--- config.mk ---
export PLATFORM = ihp-sg13g2
export DESIGN_NAME = mem_port_arb
export DESIGN_NICKNAME = d
export VERILOG_FILES = /design/src/rtl/mem_port_pkg.sv /design/src/rtl/mem_port_arb_rr_arbiter.sv /design/src/rtl/mem_port_arb.sv
export SDC_FILE = /design/constraint.sdc
export NUM_CORES = 1
export LEC_CHECK = 0
export ABC_AREA = 1
export BUFFER_PORTS_ARGS = -buffer_cell sg13g2_buf_4
export CORE_MARGIN = 22
export CORE_UTILIZATION = 30
export CTS_CLUSTER_DIAMETER = 80
export DETAILED_ROUTE_END_ITERATION = 10
export SLEW_MARGIN = 20
export SYNTH_ARGS = -nofsm -noshare
export SYNTH_HDL_FRONTEND = slang
export SYNTH_SLANG_ARGS = --single-unit
--- constraint.sdc ---
create_clock -name clk_in -period 3.09 [get_ports clk_in]
set_input_delay 0.7725 -clock clk_in [delete_from_list [all_inputs] [get_ports clk_in]]
set_output_delay 0.7725 -clock clk_in [all_outputs]
set_load 0.005 [all_outputs]
--- src/rtl/mem_port_pkg.sv ---
// Shared types and constants for the multi-channel memory port arbiter.
// Covers size encodings, FSM states, IO region decode and byte counts.
package mem_port_pkg;

  typedef enum logic [1:0] {
    SZ_BYTE = 2'd0,
    SZ_HALF = 2'd1,
    SZ_WORD = 2'd2,
    SZ_RSVD = 2'd3
  } size_e;

  typedef enum logic [1:0] {
    ST_IDLE = 2'd0,
    ST_RD   = 2'd1,
    ST_WR   = 2'd2,
    ST_DONE = 2'd3
  } state_e;

  localparam logic [17:0] IO_MASK = 18'h30000;
  localparam logic [17:0] IO_VAL  = 18'h30000;

  // The reserved encoding behaves as a full word.
  function automatic logic [2:0] size_to_bytes(input logic [1:0] size);
    case (size_e'(size))
      SZ_BYTE: return 3'd1;
      SZ_HALF: return 3'd2;
      default: return 3'd4;
    endcase
  endfunction

  function automatic logic is_io(input logic [17:0] addr);
    return (addr & IO_MASK) == IO_VAL;
  endfunction

endpackage

--- src/rtl/mem_port_arb_rr_arbiter.sv ---
// Round-robin arbiter: one-hot grant to the first requester at or after ptr.
// Walking from the farthest slot down lets the nearest requester win.
module rr_arbiter #(
  parameter int NCH   = 2,
  parameter int PTR_W = 1
) (
  input  logic [NCH-1:0]   req,
  input  logic [PTR_W-1:0] ptr,
  output logic [NCH-1:0]   grant,
  output logic [PTR_W-1:0] grant_idx
);

  logic [PTR_W-1:0] idx;

  always_comb begin
    grant     = '0;
    grant_idx = '0;
    idx       = '0;
    for (int i = NCH - 1; i >= 0; i--) begin
      idx = PTR_W'((int'(ptr) + i) % NCH);
      if (req[idx]) begin
        grant      = '0;
        grant[idx] = 1'b1;
        grant_idx  = idx;
      end
    end
  end

endmodule

--- src/rtl/mem_port_arb.sv ---
// Arbitrates NCH request channels onto the 8-bit RAM/IO bus, serialising
// 1/2/4-byte little-endian transfers with cancel and rdy_in pause support.
//
//   state   | meaning
//   --------+-----------------------------------------------------------
//   ST_IDLE | bus idle, accept a granted request
//   ST_RD   | issue read bytes, then capture the last returning byte
//   ST_WR   | issue write bytes, one per cycle
//   ST_DONE | pulse resp_valid; may accept the next request directly
module mem_port_arb
  import mem_port_pkg::*;
#(
  parameter int NCH    = 2,
  parameter int ADDR_W = 32,
  parameter int DATA_W = 32
) (
  input  logic                  clk_in,
  input  logic                  rst_in,
  input  logic                  rdy_in,
  input  logic [NCH-1:0]        req_valid,
  input  logic [NCH-1:0]        req_wr,
  input  logic [2*NCH-1:0]      req_size,
  input  logic [ADDR_W*NCH-1:0] req_addr,
  input  logic [DATA_W*NCH-1:0] req_wdata,
  input  logic [NCH-1:0]        req_cancel,
  output logic [NCH-1:0]        req_ready,
  output logic [NCH-1:0]        resp_valid,
  output logic [DATA_W-1:0]     resp_rdata,
  input  logic [7:0]            mem_din,
  output logic [7:0]            mem_dout,
  output logic [ADDR_W-1:0]     mem_a,
  output logic                  mem_wr
);

  localparam int PTR_W = (NCH > 1) ? $clog2(NCH) : 1;

  state_e              state_q, state_nxt;
  logic [PTR_W-1:0]    rr_ptr, ch_q, gnt_idx;
  logic [NCH-1:0]      gnt, ch_onehot;
  logic [ADDR_W-1:0]   addr_arr  [NCH];
  logic [DATA_W-1:0]   wdata_arr [NCH];
  logic [1:0]          size_arr  [NCH];
  logic [ADDR_W-1:0]   sel_addr;
  logic [DATA_W-1:0]   sel_wdata;
  logic [1:0]          sel_size;
  logic                sel_wr;
  logic [ADDR_W-1:0]   addr_q, mem_a_q;
  logic [DATA_W-1:0]   wdata_q, rdata_q;
  logic [7:0]          mem_dout_q;
  logic                mem_wr_q;
  logic [1:0]          left_q, rd_idx_q;
  logic                issue_q, rd_pend_q, io_q;
  logic                start, abort;

  always_comb begin
    for (int i = 0; i < NCH; i++) begin
      addr_arr[i]  = req_addr[i*ADDR_W +: ADDR_W];
      wdata_arr[i] = req_wdata[i*DATA_W +: DATA_W];
      size_arr[i]  = req_size[i*2 +: 2];
    end
  end

  rr_arbiter #(.NCH(NCH), .PTR_W(PTR_W)) u_arb (
    .req       (req_valid),
    .ptr       (rr_ptr),
    .grant     (gnt),
    .grant_idx (gnt_idx)
  );

  assign sel_addr  = addr_arr[gnt_idx];
  assign sel_wdata = wdata_arr[gnt_idx];
  assign sel_size  = size_arr[gnt_idx];
  assign sel_wr    = req_wr[gnt_idx];
  assign ch_onehot = NCH'(1) << ch_q;

  always_comb begin
    state_nxt  = state_q;
    req_ready  = '0;
    resp_valid = '0;
    start      = 1'b0;
    abort      = 1'b0;
    if (rdy_in) begin
      case (state_q)
        ST_IDLE, ST_DONE: begin
          if (state_q == ST_DONE) resp_valid = ch_onehot;
          req_ready = gnt & req_valid & ~req_cancel;
          if (|req_ready) begin
            start     = 1'b1;
            state_nxt = sel_wr ? ST_WR : ST_RD;
          end else begin
            state_nxt = ST_IDLE;
          end
        end
        ST_RD: begin
          // IO reads have side effects, so they always run to completion.
          if (req_cancel[ch_q] && !io_q) begin
            abort     = 1'b1;
            state_nxt = ST_IDLE;
          end else if (rd_pend_q && !issue_q) begin
            state_nxt = ST_DONE;
          end
        end
        ST_WR: begin
          if (left_q == 2'd0) state_nxt = ST_DONE;
        end
        default: state_nxt = ST_IDLE;
      endcase
    end
  end

  always_ff @(posedge clk_in) begin
    if (rst_in) state_q <= ST_IDLE;
    else        state_q <= state_nxt;
  end

  always_ff @(posedge clk_in) begin
    if (rst_in) begin
      rr_ptr     <= '0;
      ch_q       <= '0;
      addr_q     <= '0;
      wdata_q    <= '0;
      rdata_q    <= '0;
      mem_a_q    <= '0;
      mem_dout_q <= '0;
      mem_wr_q   <= 1'b0;
      left_q     <= '0;
      rd_idx_q   <= '0;
      issue_q    <= 1'b0;
      rd_pend_q  <= 1'b0;
      io_q       <= 1'b0;
    end else if (rdy_in) begin
      if (start) begin
        rr_ptr     <= PTR_W'((int'(gnt_idx) + 1) % NCH);
        ch_q       <= gnt_idx;
        mem_a_q    <= sel_addr;
        mem_dout_q <= sel_wdata[7:0];
        mem_wr_q   <= sel_wr;
        addr_q     <= sel_addr + 1'b1;
        wdata_q    <= sel_wdata >> 8;
        left_q     <= 2'(size_to_bytes(sel_size) - 3'd1);
        rd_idx_q   <= '0;
        rdata_q    <= '0;
        issue_q    <= 1'b1;
        rd_pend_q  <= 1'b0;
        io_q       <= is_io(sel_addr[17:0]);
      end else begin
        case (state_q)
          ST_RD: begin
            if (abort) begin
              mem_a_q   <= '0;
              issue_q   <= 1'b0;
              rd_pend_q <= 1'b0;
            end else begin
              // Bytes return one cycle after issue; rd_pend_q marks one in flight.
              rd_pend_q <= issue_q;
              if (rd_pend_q) begin
                rdata_q[{rd_idx_q, 3'b000} +: 8] <= mem_din;
                rd_idx_q <= rd_idx_q + 2'd1;
              end
              if (issue_q) begin
                if (left_q != 2'd0) begin
                  mem_a_q <= addr_q;
                  addr_q  <= addr_q + 1'b1;
                  left_q  <= left_q - 2'd1;
                end else begin
                  issue_q <= 1'b0;
                end
              end
              if (rd_pend_q && !issue_q) mem_a_q <= '0;
            end
          end
          ST_WR: begin
            if (left_q == 2'd0) begin
              mem_a_q    <= '0;
              mem_dout_q <= '0;
              mem_wr_q   <= 1'b0;
            end else begin
              mem_a_q    <= addr_q;
              addr_q     <= addr_q + 1'b1;
              mem_dout_q <= wdata_q[7:0];
              wdata_q    <= wdata_q >> 8;
              left_q     <= left_q - 2'd1;
            end
          end
          default: begin
            mem_a_q    <= '0;
            mem_dout_q <= '0;
            mem_wr_q   <= 1'b0;
          end
        endcase
      end
    end
  end

  assign mem_a      = mem_a_q;
  assign mem_dout   = mem_dout_q;
  assign mem_wr     = mem_wr_q & rdy_in;
  assign resp_rdata = rdata_q;

endmodule
==> results of run 1 <==
-- kinds of logic (layout without fill, tap and decap cells) --
kind of cell	after synthesis	count (layout)	share of synthesized area
AO/OA/AOI/OAI	375	375	0.265
XOR/XNOR	19	19	0.0202
buffers and inverters	140	462	0.0712
flip-flops	140	140	0.502
other	1	140	0.000531
AND/OR/NAND/NOR	232	232	0.141
-- routing by layer --
layer | up-vias | track usage
Metal1 | 4050 | -
Metal2 | 3467 | 0.182
Metal3 | 108 | 0.124
Metal4 | 2 | 0
Metal5 | - | 0
-- final timing paths --
kind / to / cells past startpoint
max: addr_q[29] / 19
min: resp_rdata[15] / 2
max reg2reg: addr_q[29] / 18
min reg2reg: resp_rdata[15] / 2
-- per-stage QoR --
stage | hold slack (ns) | setup TNS (ns) | setup WS [ns] | cell area (um2) | total power [mW]
finish | 0.304 | 0 | 0.300 | 19700 | 5.35
global placement | 0.293 | 0 | 0.00685 | 18200 | 3.14
floorplan | 0.284 | 0 | 0.196 | 14700 | 2.87
detailed placement | 0.297 | -0.0975 | -0.0382 | 18200 | 3.14
global route | 0.320 | 0 | 0.0865 | 19700 | 5.53
CTS | 0.304 | 0 | 0.337 | 19700 | 5.38
-- final cells by class --
class	count	area, um2	area share
tie cells	140	1020	0.0515
multi-input cells	626	5830	0.295
clock inverters	12	65.3	0.00331
repair buffers	325	4020	0.204
flip-flops and latches	140	6860	0.348
clock buffers	49	1500	0.0762
inverters	76	439	0.0223
-- worst register-to-register path: stages, from the launching register on --
cell      delay [ns]
dfrbpq_1        0.26
nor2_1          0.07
inv_1           0.08
nand2_2         0.12
nor2_2          0.17
buf_1           0.20
a22oi_1         0.12
inv_1           0.06
a21o_1          0.12
nand3_1         0.14
nor3_2          0.15
nand4_1         0.22
nor3_2          0.13
nand4_1         0.18
nor3_2          0.12
buf_1           0.12
a21oi_1         0.07
nand2b_1        0.09
a21oi_1         0.06
-- cell usage after synthesis (5+ instances only) --
| cell type | instances |
|---|---|
| a21o_1 | 5 |
| xor2_1 | 7 |
| nor2_2 | 5 |
| a22oi_1 | 62 |
| nand2_2 | 5 |
| a21oi_1 | 189 |
| nor3_1 | 6 |
| a221oi_1 | 16 |
| buf_1 | 54 |
| nor2b_1 | 16 |
| o21ai_1 | 102 |
| dfrbpq_1 | 140 |
| nand4_1 | 5 |
| nor2_1 | 54 |
| inv_1 | 70 |
| nand2b_1 | 13 |
| nand3_1 | 22 |
| nand2_1 | 90 |
| xnor2_1 | 12 |
-- registers in the layout, indices dropped and copies added (netlist names) --
signal / cells
addr_q: 32
ch_q: 1
io_q: 1
issue_q: 1
left_q: 2
mem_a: 32
mem_dout: 8
mem_wr_q: 1
rd_idx_q: 2
rd_pend_q: 1
resp_rdata: 32
rr_ptr: 1
state_q: 2
wdata_q: 24
-- power by group --
group | switching (mW) | total (mW) | internal [mW]
registers | 0.0418 | 2.62 | 2.58
clock network | 0.679 | 2.23 | 1.55
logic | 0.271 | 0.506 | 0.235
==> results.cfg, run 1 <==
[grt]
grt_use_total = 0.0749
grt_max_degree = 17
antenna_found_initial = 0
grt_pass1_wl_mm = 56.1
grt_pass1_vias = 7900
grt_overflow = 0

[die]
io_pins = 226
die_h_um = 257
die_w_um = 257
dieArea_um2 = 66300
taps = 0
rows = 56
fp.coreArea_um2 = 45100
start_util = 0.303

[synthesis]
synth_top_area_frac = 0.502
ys_types = 32
syn_avg_cell_area_um2 = 15.1
synth_flop_cell = dfrbpq_1
yosysTopAreaCell = dfrbpq_1
synth-seq-cells = 140
yosysSeqAreaShare = 0.502
syn_area_um2 = 13700
postSynthCellCount = 907
synth_area_leaders = dfrbpq_1 (50%), a21oi_1 (13%), o21ai_1 (6.8%)
synth_warnings = 1

[power]
p_leak_nw = 1710
powerDensity_nw_per_um2 = 271
ir_worst_vdd_mv = 5.76

[min_path]
min_from = resp_rdata[15]
hold_path_class = reg2reg

[placement]
place.gp.congestion = 0.555
dpl.hpwl_mm = 30.9
portBuffers = 225
dp_cells = 1307

[run]
drv_cap = 0

[cells_and_area]
fillCellCount = 2778
area_delta_synth_final_pct = 44.4
fin_util = 0.437
mostFrequentLayoutCell = buf_4
final_cells = 1368
diodes = 0
final_cell_mix = buf_4 (225), a21oi_1 (189), dfrbpq_1 (140), tiehi (140), o21ai_1 (102)
nets = 1507
drive_gt1_frac = 0.220

[detailed_routing]
wl_mm = 37.7
metal3_length_mm = 17.2
wl_per_cell_um = 27.5
wl_metal2_mm = 19.8
num_vias = 7627
vias_per_cell = 5.58
highest_layer = Metal5
firstDrtPassIters = 5
drcViolationCount = 0
drt-initial-drc-count = 283
antenna_left = 0
dr_wl_metal4_um = 653

[worst_setup_path]
cp.arrival_ns = 3.03
start_kind = primary input
crit_fanout = 8
crit_chain = buf_4 > inv_2 > nor2_2 > nand2_2 > nor2_2 > buf_1 > a22oi_1 > inv_1 > a21o_1 > nand3_1 > nor3_2 > nand4_1 > nor3_2 > nand4_1 > nor3_2 > buf_1 > a21oi_1 > nand2b_1 > a21oi_1
crit_buf_inv = 5
end_kind = flop
crit_top_cell = nor3_2
crit_slowest_cell = nand4_1
critPathLaunch = rdy_in
timing.rr.start = state_q[0]
critPathTopFamily = simple AND/OR/NAND/NOR gates
reg2reg_slack_ns = 0.48
crit_path_max_incr_delay_ns = 0.22
cp_data_required_time_ns = 3.33
worstSetupPathType = in2reg

[timing]
setup_violations = 0
worst_pin_slew_ns = 0.449
min_period_over_period = 0.903
relSlewSlack = 0.821
slew_violations = 0
period_needed_ns = 2.79
fin_worst_skew_ns = 0.00787
hold_viol_final = 0
rsz0062_at_grt = no
drv_fanout = 1
fmax_mhz = 358

[cts]
worstSkewPairLatency_ns = 0.37
ctsResizeCount = 0
cts_buffers = 49
postCtsSetupRepairBufs = 0
cts_tree = done
holdBufCountCts = 0
clk_pin_slew_ns = 0.03
numClockSinks = 140
h-tree-depth = 5
cts-root-buf = buf_8
clk_path_buf_depth = 3

[run_status]
status = finished with violations
violations = fanout limit
Power figures use the tool's default switching activity.
==> inputs of run 2 (changes only) <==
clock period = 3 ns   (was 3.09 ns; I/O delays follow)
==> run 2 against run 1 <==
Against the previous run: the run still ends with fanout limit unresolved; cell area shrank 0.12%; critical path depth decreased by 1; combinational power up 2%; sequential share of layout area about the same; highest routed layer is now Metal4; clock skew barely moved; global-route usage about the same; setup slack got worse by 0.032 ns; clock-buffer cell count stayed put.
==> results.cfg, run 2 (same netlist as run 1, synthesis figures left out) <==
[cells_and_area]
nets = 1506
area_delta_synth_final_pct = 44.2
diodes = 0
drive_gt1_frac = 0.219
mostFrequentLayoutCell = buf_4
final_cell_mix = buf_4 (225), a21oi_1 (189), dfrbpq_1 (140), tiehi (140), o21ai_1 (102)

[worst_setup_path]
cp_data_required_time_ns = 3.24
end_kind = flop
cp.arrival_ns = 2.97
start_kind = primary input
crit_fanout = 8
worstSetupPathType = in2reg

[cts]
clk_pin_slew_ns = 0.03
ctsResizeCount = 0
cts-root-buf = buf_8
numClockSinks = 140
worstSkewPairLatency_ns = 0.37
clk_path_buf_depth = 3
cts_buffers = 49
postCtsSetupRepairBufs = 0
cts_tree = done
h-tree-depth = 5
holdBufCountCts = 0

[timing]
period_needed_ns = 2.73
drv_fanout = 1
finalSetupTns_ns = 0
setup_violations = 0
fin_worst_skew_ns = 0.00760
hold_viol_final = 0
rsz0062_at_grt = no
min_period_over_period = 0.910
fmax_mhz = 366
fin_ws_ns = 0.269
slew_violations = 0
worst_pin_slew_ns = 0.466
relSlewSlack = 0.814

[detailed_routing]
wl_mm = 37.3
wl_per_cell_um = 27.3
wl_metal2_mm = 20.0
antenna_left = 0
dr_wl_metal4_um = 671
drt-initial-drc-count = 361
num_vias = 7580
firstDrtPassIters = 4
metal3_length_mm = 16.6
highest_layer = Metal4
vias_per_cell = 5.54
drcViolationCount = 0

[placement]
pre_cts_slack_ns = -0.0947
place.gp.congestion = 0.556
dpl.hpwl_mm = 30.4
portBuffers = 225

[power]
p_leak_nw = 1710
powerDensity_nw_per_um2 = 280
ir_worst_vdd_mv = 5.28

[die]
die_w_um = 257
die_h_um = 257
dieArea_um2 = 66300
fp.coreArea_um2 = 45100
taps = 0
io_pins = 226
rows = 56
start_util = 0.303

[grt]
antenna_found_initial = 0
grt_pass1_vias = 8070
grt_overflow = 0
grt_use_total = 0.0745
grt_max_degree = 17
grt_pass1_wl_mm = 56.2

[run]
drv_cap = 0

[run_status]
status = finished with violations
violations = fanout limit

[min_path]
hold_path_class = reg2reg
==> run 2: per-stage QoR <==
step / hold WS (ns) / power (mW) / cells / utilization / area (um2)
after floorplan: 0.284 / 2.96 / 1046 / - / 14700
after global placement: 0.293 / 3.23 / 1306 / 0.402 / 18100
after detailed placement: 0.302 / 3.23 / 1306 / 0.402 / 18100
after CTS: 0.309 / 5.55 / 1367 / 0.437 / 19700
after global routing: 0.325 / 5.70 / 1367 / 0.437 / 19700
final: 0.306 / 5.52 / 1367 / 0.437 / 19700
==> run 2: worst max-delay path: stages <==
cell	delay [ns]
buf_4	0.06
inv_1	0.06
nand3_1	0.15
nor2_2	0.20
buf_1	0.21
a22oi_1	0.12
o21ai_1	0.10
nand3_1	0.17
nor3_2	0.16
nand4_1	0.19
buf_1	0.16
nor3_1	0.10
nand3_1	0.10
nor3_1	0.10
nand3_1	0.11
xor2_1	0.10
nand2_1	0.07
a21oi_1	0.07
==> run 2: power by group <==
group / switching [mW] / total, mW / internal, mW
combinational: 0.277 / 0.517 / 0.240
clock: 0.711 / 2.30 / 1.59
sequential: 0.0433 / 2.70 / 2.66
total: 1.03 / 5.52 / 4.49
==> run 2: layout make-up <==
cell class,instances,area [um2]
fill,2784,25400
sequential,140,6860
tie,140,1020
clock buffer,49,1500
multi-input combinational,626,5830
timing repair buffer,324,3990
clock inverter,12,65.3
inverter,76,439
==> run 2: path summary, 6_finish.rpt <==
check / start / depth (start not counted) / to / slack, ns
max: req_cancel[1] / 18 / addr_q[31] / 0.27
min: resp_rdata[10] / 2 / resp_rdata[10] / 0.31
max reg2reg: state_q[0] / 19 / addr_q[31] / 0.43
min reg2reg: resp_rdata[10] / 2 / resp_rdata[10] / 0.31
==> run 2: routing by layer <==
layer / GRT usage / up-vias
Metal3: 0.121 / 112
Metal2: 0.182 / 3420
Metal5: 0 / -
Metal1: - / 4048
Metal4: 0.000928 / 0
==> inputs of run 3 (changes only) <==
clock period = 3.5 ns   (was 3 ns; I/O delays follow)
==> run 3 against run 2 <==
Against the previous run: the flow still finishes with violations (fanout limit); clock-buffer cell count is the same; hold slack lost 0.0019 ns; critical path depth shrank 9.
==> results.cfg, run 3 (same netlist as run 1, synthesis figures left out) <==
[run_status]
status = finished with violations
violations = fanout limit

[grt]
grt_pass1_vias = 8050
grt_max_degree = 17
grt_pass1_wl_mm = 56.4
grt_overflow = 0
grt_use_total = 0.0754
antenna_found_initial = 0

[worst_setup_path]
crit_fanout = 7
reg2reg_slack_ns = 0.79
worstSetupPathType = in2out
start_kind = primary input
crit_top_cell = buf_1
crit_chain = buf_4 > inv_2 > nor2_2 > nand2_2 > nor2_2 > buf_1 > buf_1 > buf_1 > buf_4
crit_path_max_incr_delay_ns = 0.22
critPathTopFamily = buffers and inverters
cp_data_required_time_ns = 2.62
cp.arrival_ns = 2.16
crit_slowest_cell = buf_1
crit_buf_inv = 6
end_kind = output pin

[detailed_routing]
vias_per_cell = 5.56
wl_metal2_mm = 20.0
wl_per_cell_um = 27.7
drt-initial-drc-count = 336
metal3_length_mm = 17.0
antenna_left = 0
drcViolationCount = 0
num_vias = 7564
firstDrtPassIters = 4
dr_wl_metal4_um = 628
wl_mm = 37.6

[cts]
cts_buffers = 49
cts-root-buf = buf_8
holdBufCountCts = 0
clk_pin_slew_ns = 0.02
worstSkewPairLatency_ns = 0.37
clk_path_buf_depth = 3
numClockSinks = 140
cts_tree = done
h-tree-depth = 5
ctsResizeCount = 0
postCtsSetupRepairBufs = 0

[placement]
dp_cells = 1299
place.gp.congestion = 0.558
portBuffers = 225
dpl.hpwl_mm = 30.7

[die]
dieArea_um2 = 66300
fp.coreArea_um2 = 45100
taps = 0
io_pins = 226
die_w_um = 257
start_util = 0.303
rows = 56
die_h_um = 257

[cells_and_area]
drive_gt1_frac = 0.221
seq_area_um2 = 6860
mostFrequentLayoutCell = buf_4
final_cell_mix = buf_4 (226), a21oi_1 (189), dfrbpq_1 (140), tiehi (140), o21ai_1 (102)
fin_util = 0.436
diodes = 0
nets = 1499
multi_input_area_um2 = 5830
fillCellCount = 2827
area_delta_synth_final_pct = 43.9
final_cells = 1360

[timing]
drv_fanout = 1
relSlewSlack = 0.816
setup_violations = 0
fmax_mhz = 330
hold_viol_final = 0
min_period_over_period = 0.866
finalSetupTns_ns = 0
worst_pin_slew_ns = 0.460
rsz0062_at_grt = no
period_needed_ns = 3.03
slew_violations = 0
fin_worst_skew_ns = 0.00931

[run]
drv_cap = 0

[power]
p_leak_nw = 1710
powerDensity_nw_per_um2 = 240
ir_worst_vdd_mv = 4.02

[min_path]
hold_path_class = reg2reg
[run 3: cell types whose count changed in the layout (fill, tap and decap cells not counted)]
cell   previous run  this run
buf_4           225       226
buf_1            94        86
[run 3: worst min-delay path, stage by stage (launching register included)]
cell and delay, ns:
dfrbpq_1 0.18, nand2_1 0.04, a21oi_1 0.05
[run 3: cell type report]
class,instances,share of cell area
clock buffers,49,0.0765
clock inverters,12,0.00332
inverters,76,0.0223
multi-input cells,626,0.296
flip-flops and latches,140,0.349
tie cells,140,0.0517
repair buffers,317,0.201
[run 3: per-stage QoR]
step	total power [mW]	hold WS, ns	setup slack (ns)	area [um2]
after global placement	2.77	0.296	0.216	18100
after CTS	4.75	0.308	0.436	19700
after floorplan	2.54	0.284	0.504	14700
after global routing	4.89	0.324	0.315	19700
after detailed placement	2.77	0.299	0.150	18100
final	4.73	0.304	0.468	19700
[run 3: metal layers]
| layer | track usage | up-vias | part of all wire |
|---|---|---|---|
| Metal1 | - | 4032 | - |
| Metal2 | 0.186 | 3425 | 0.53 |
| Metal3 | 0.122 | 107 | 0.45 |
| Metal4 | 0.000596 | 0 | 0.017 |
| Metal5 | 0 | - | 0 |
[run 3: path summary, 6_finish.rpt]
kind / from / end / cells after the start
worst min register to register: resp_rdata[12] / resp_rdata[12] / 2
worst max-delay path: rdy_in / req_ready[0] / 9
worst max register to register: state_q[0] / addr_q[30] / 18
worst min-delay path: resp_rdata[12] / resp_rdata[12] / 2
[run 3: report_power, final]
part | total [mW] | internal [mW] | switching [mW]
logic | 0.444 | 0.206 | 0.238
registers | 2.31 | 2.28 | 0.0367
clock network | 1.97 | 1.36 | 0.603
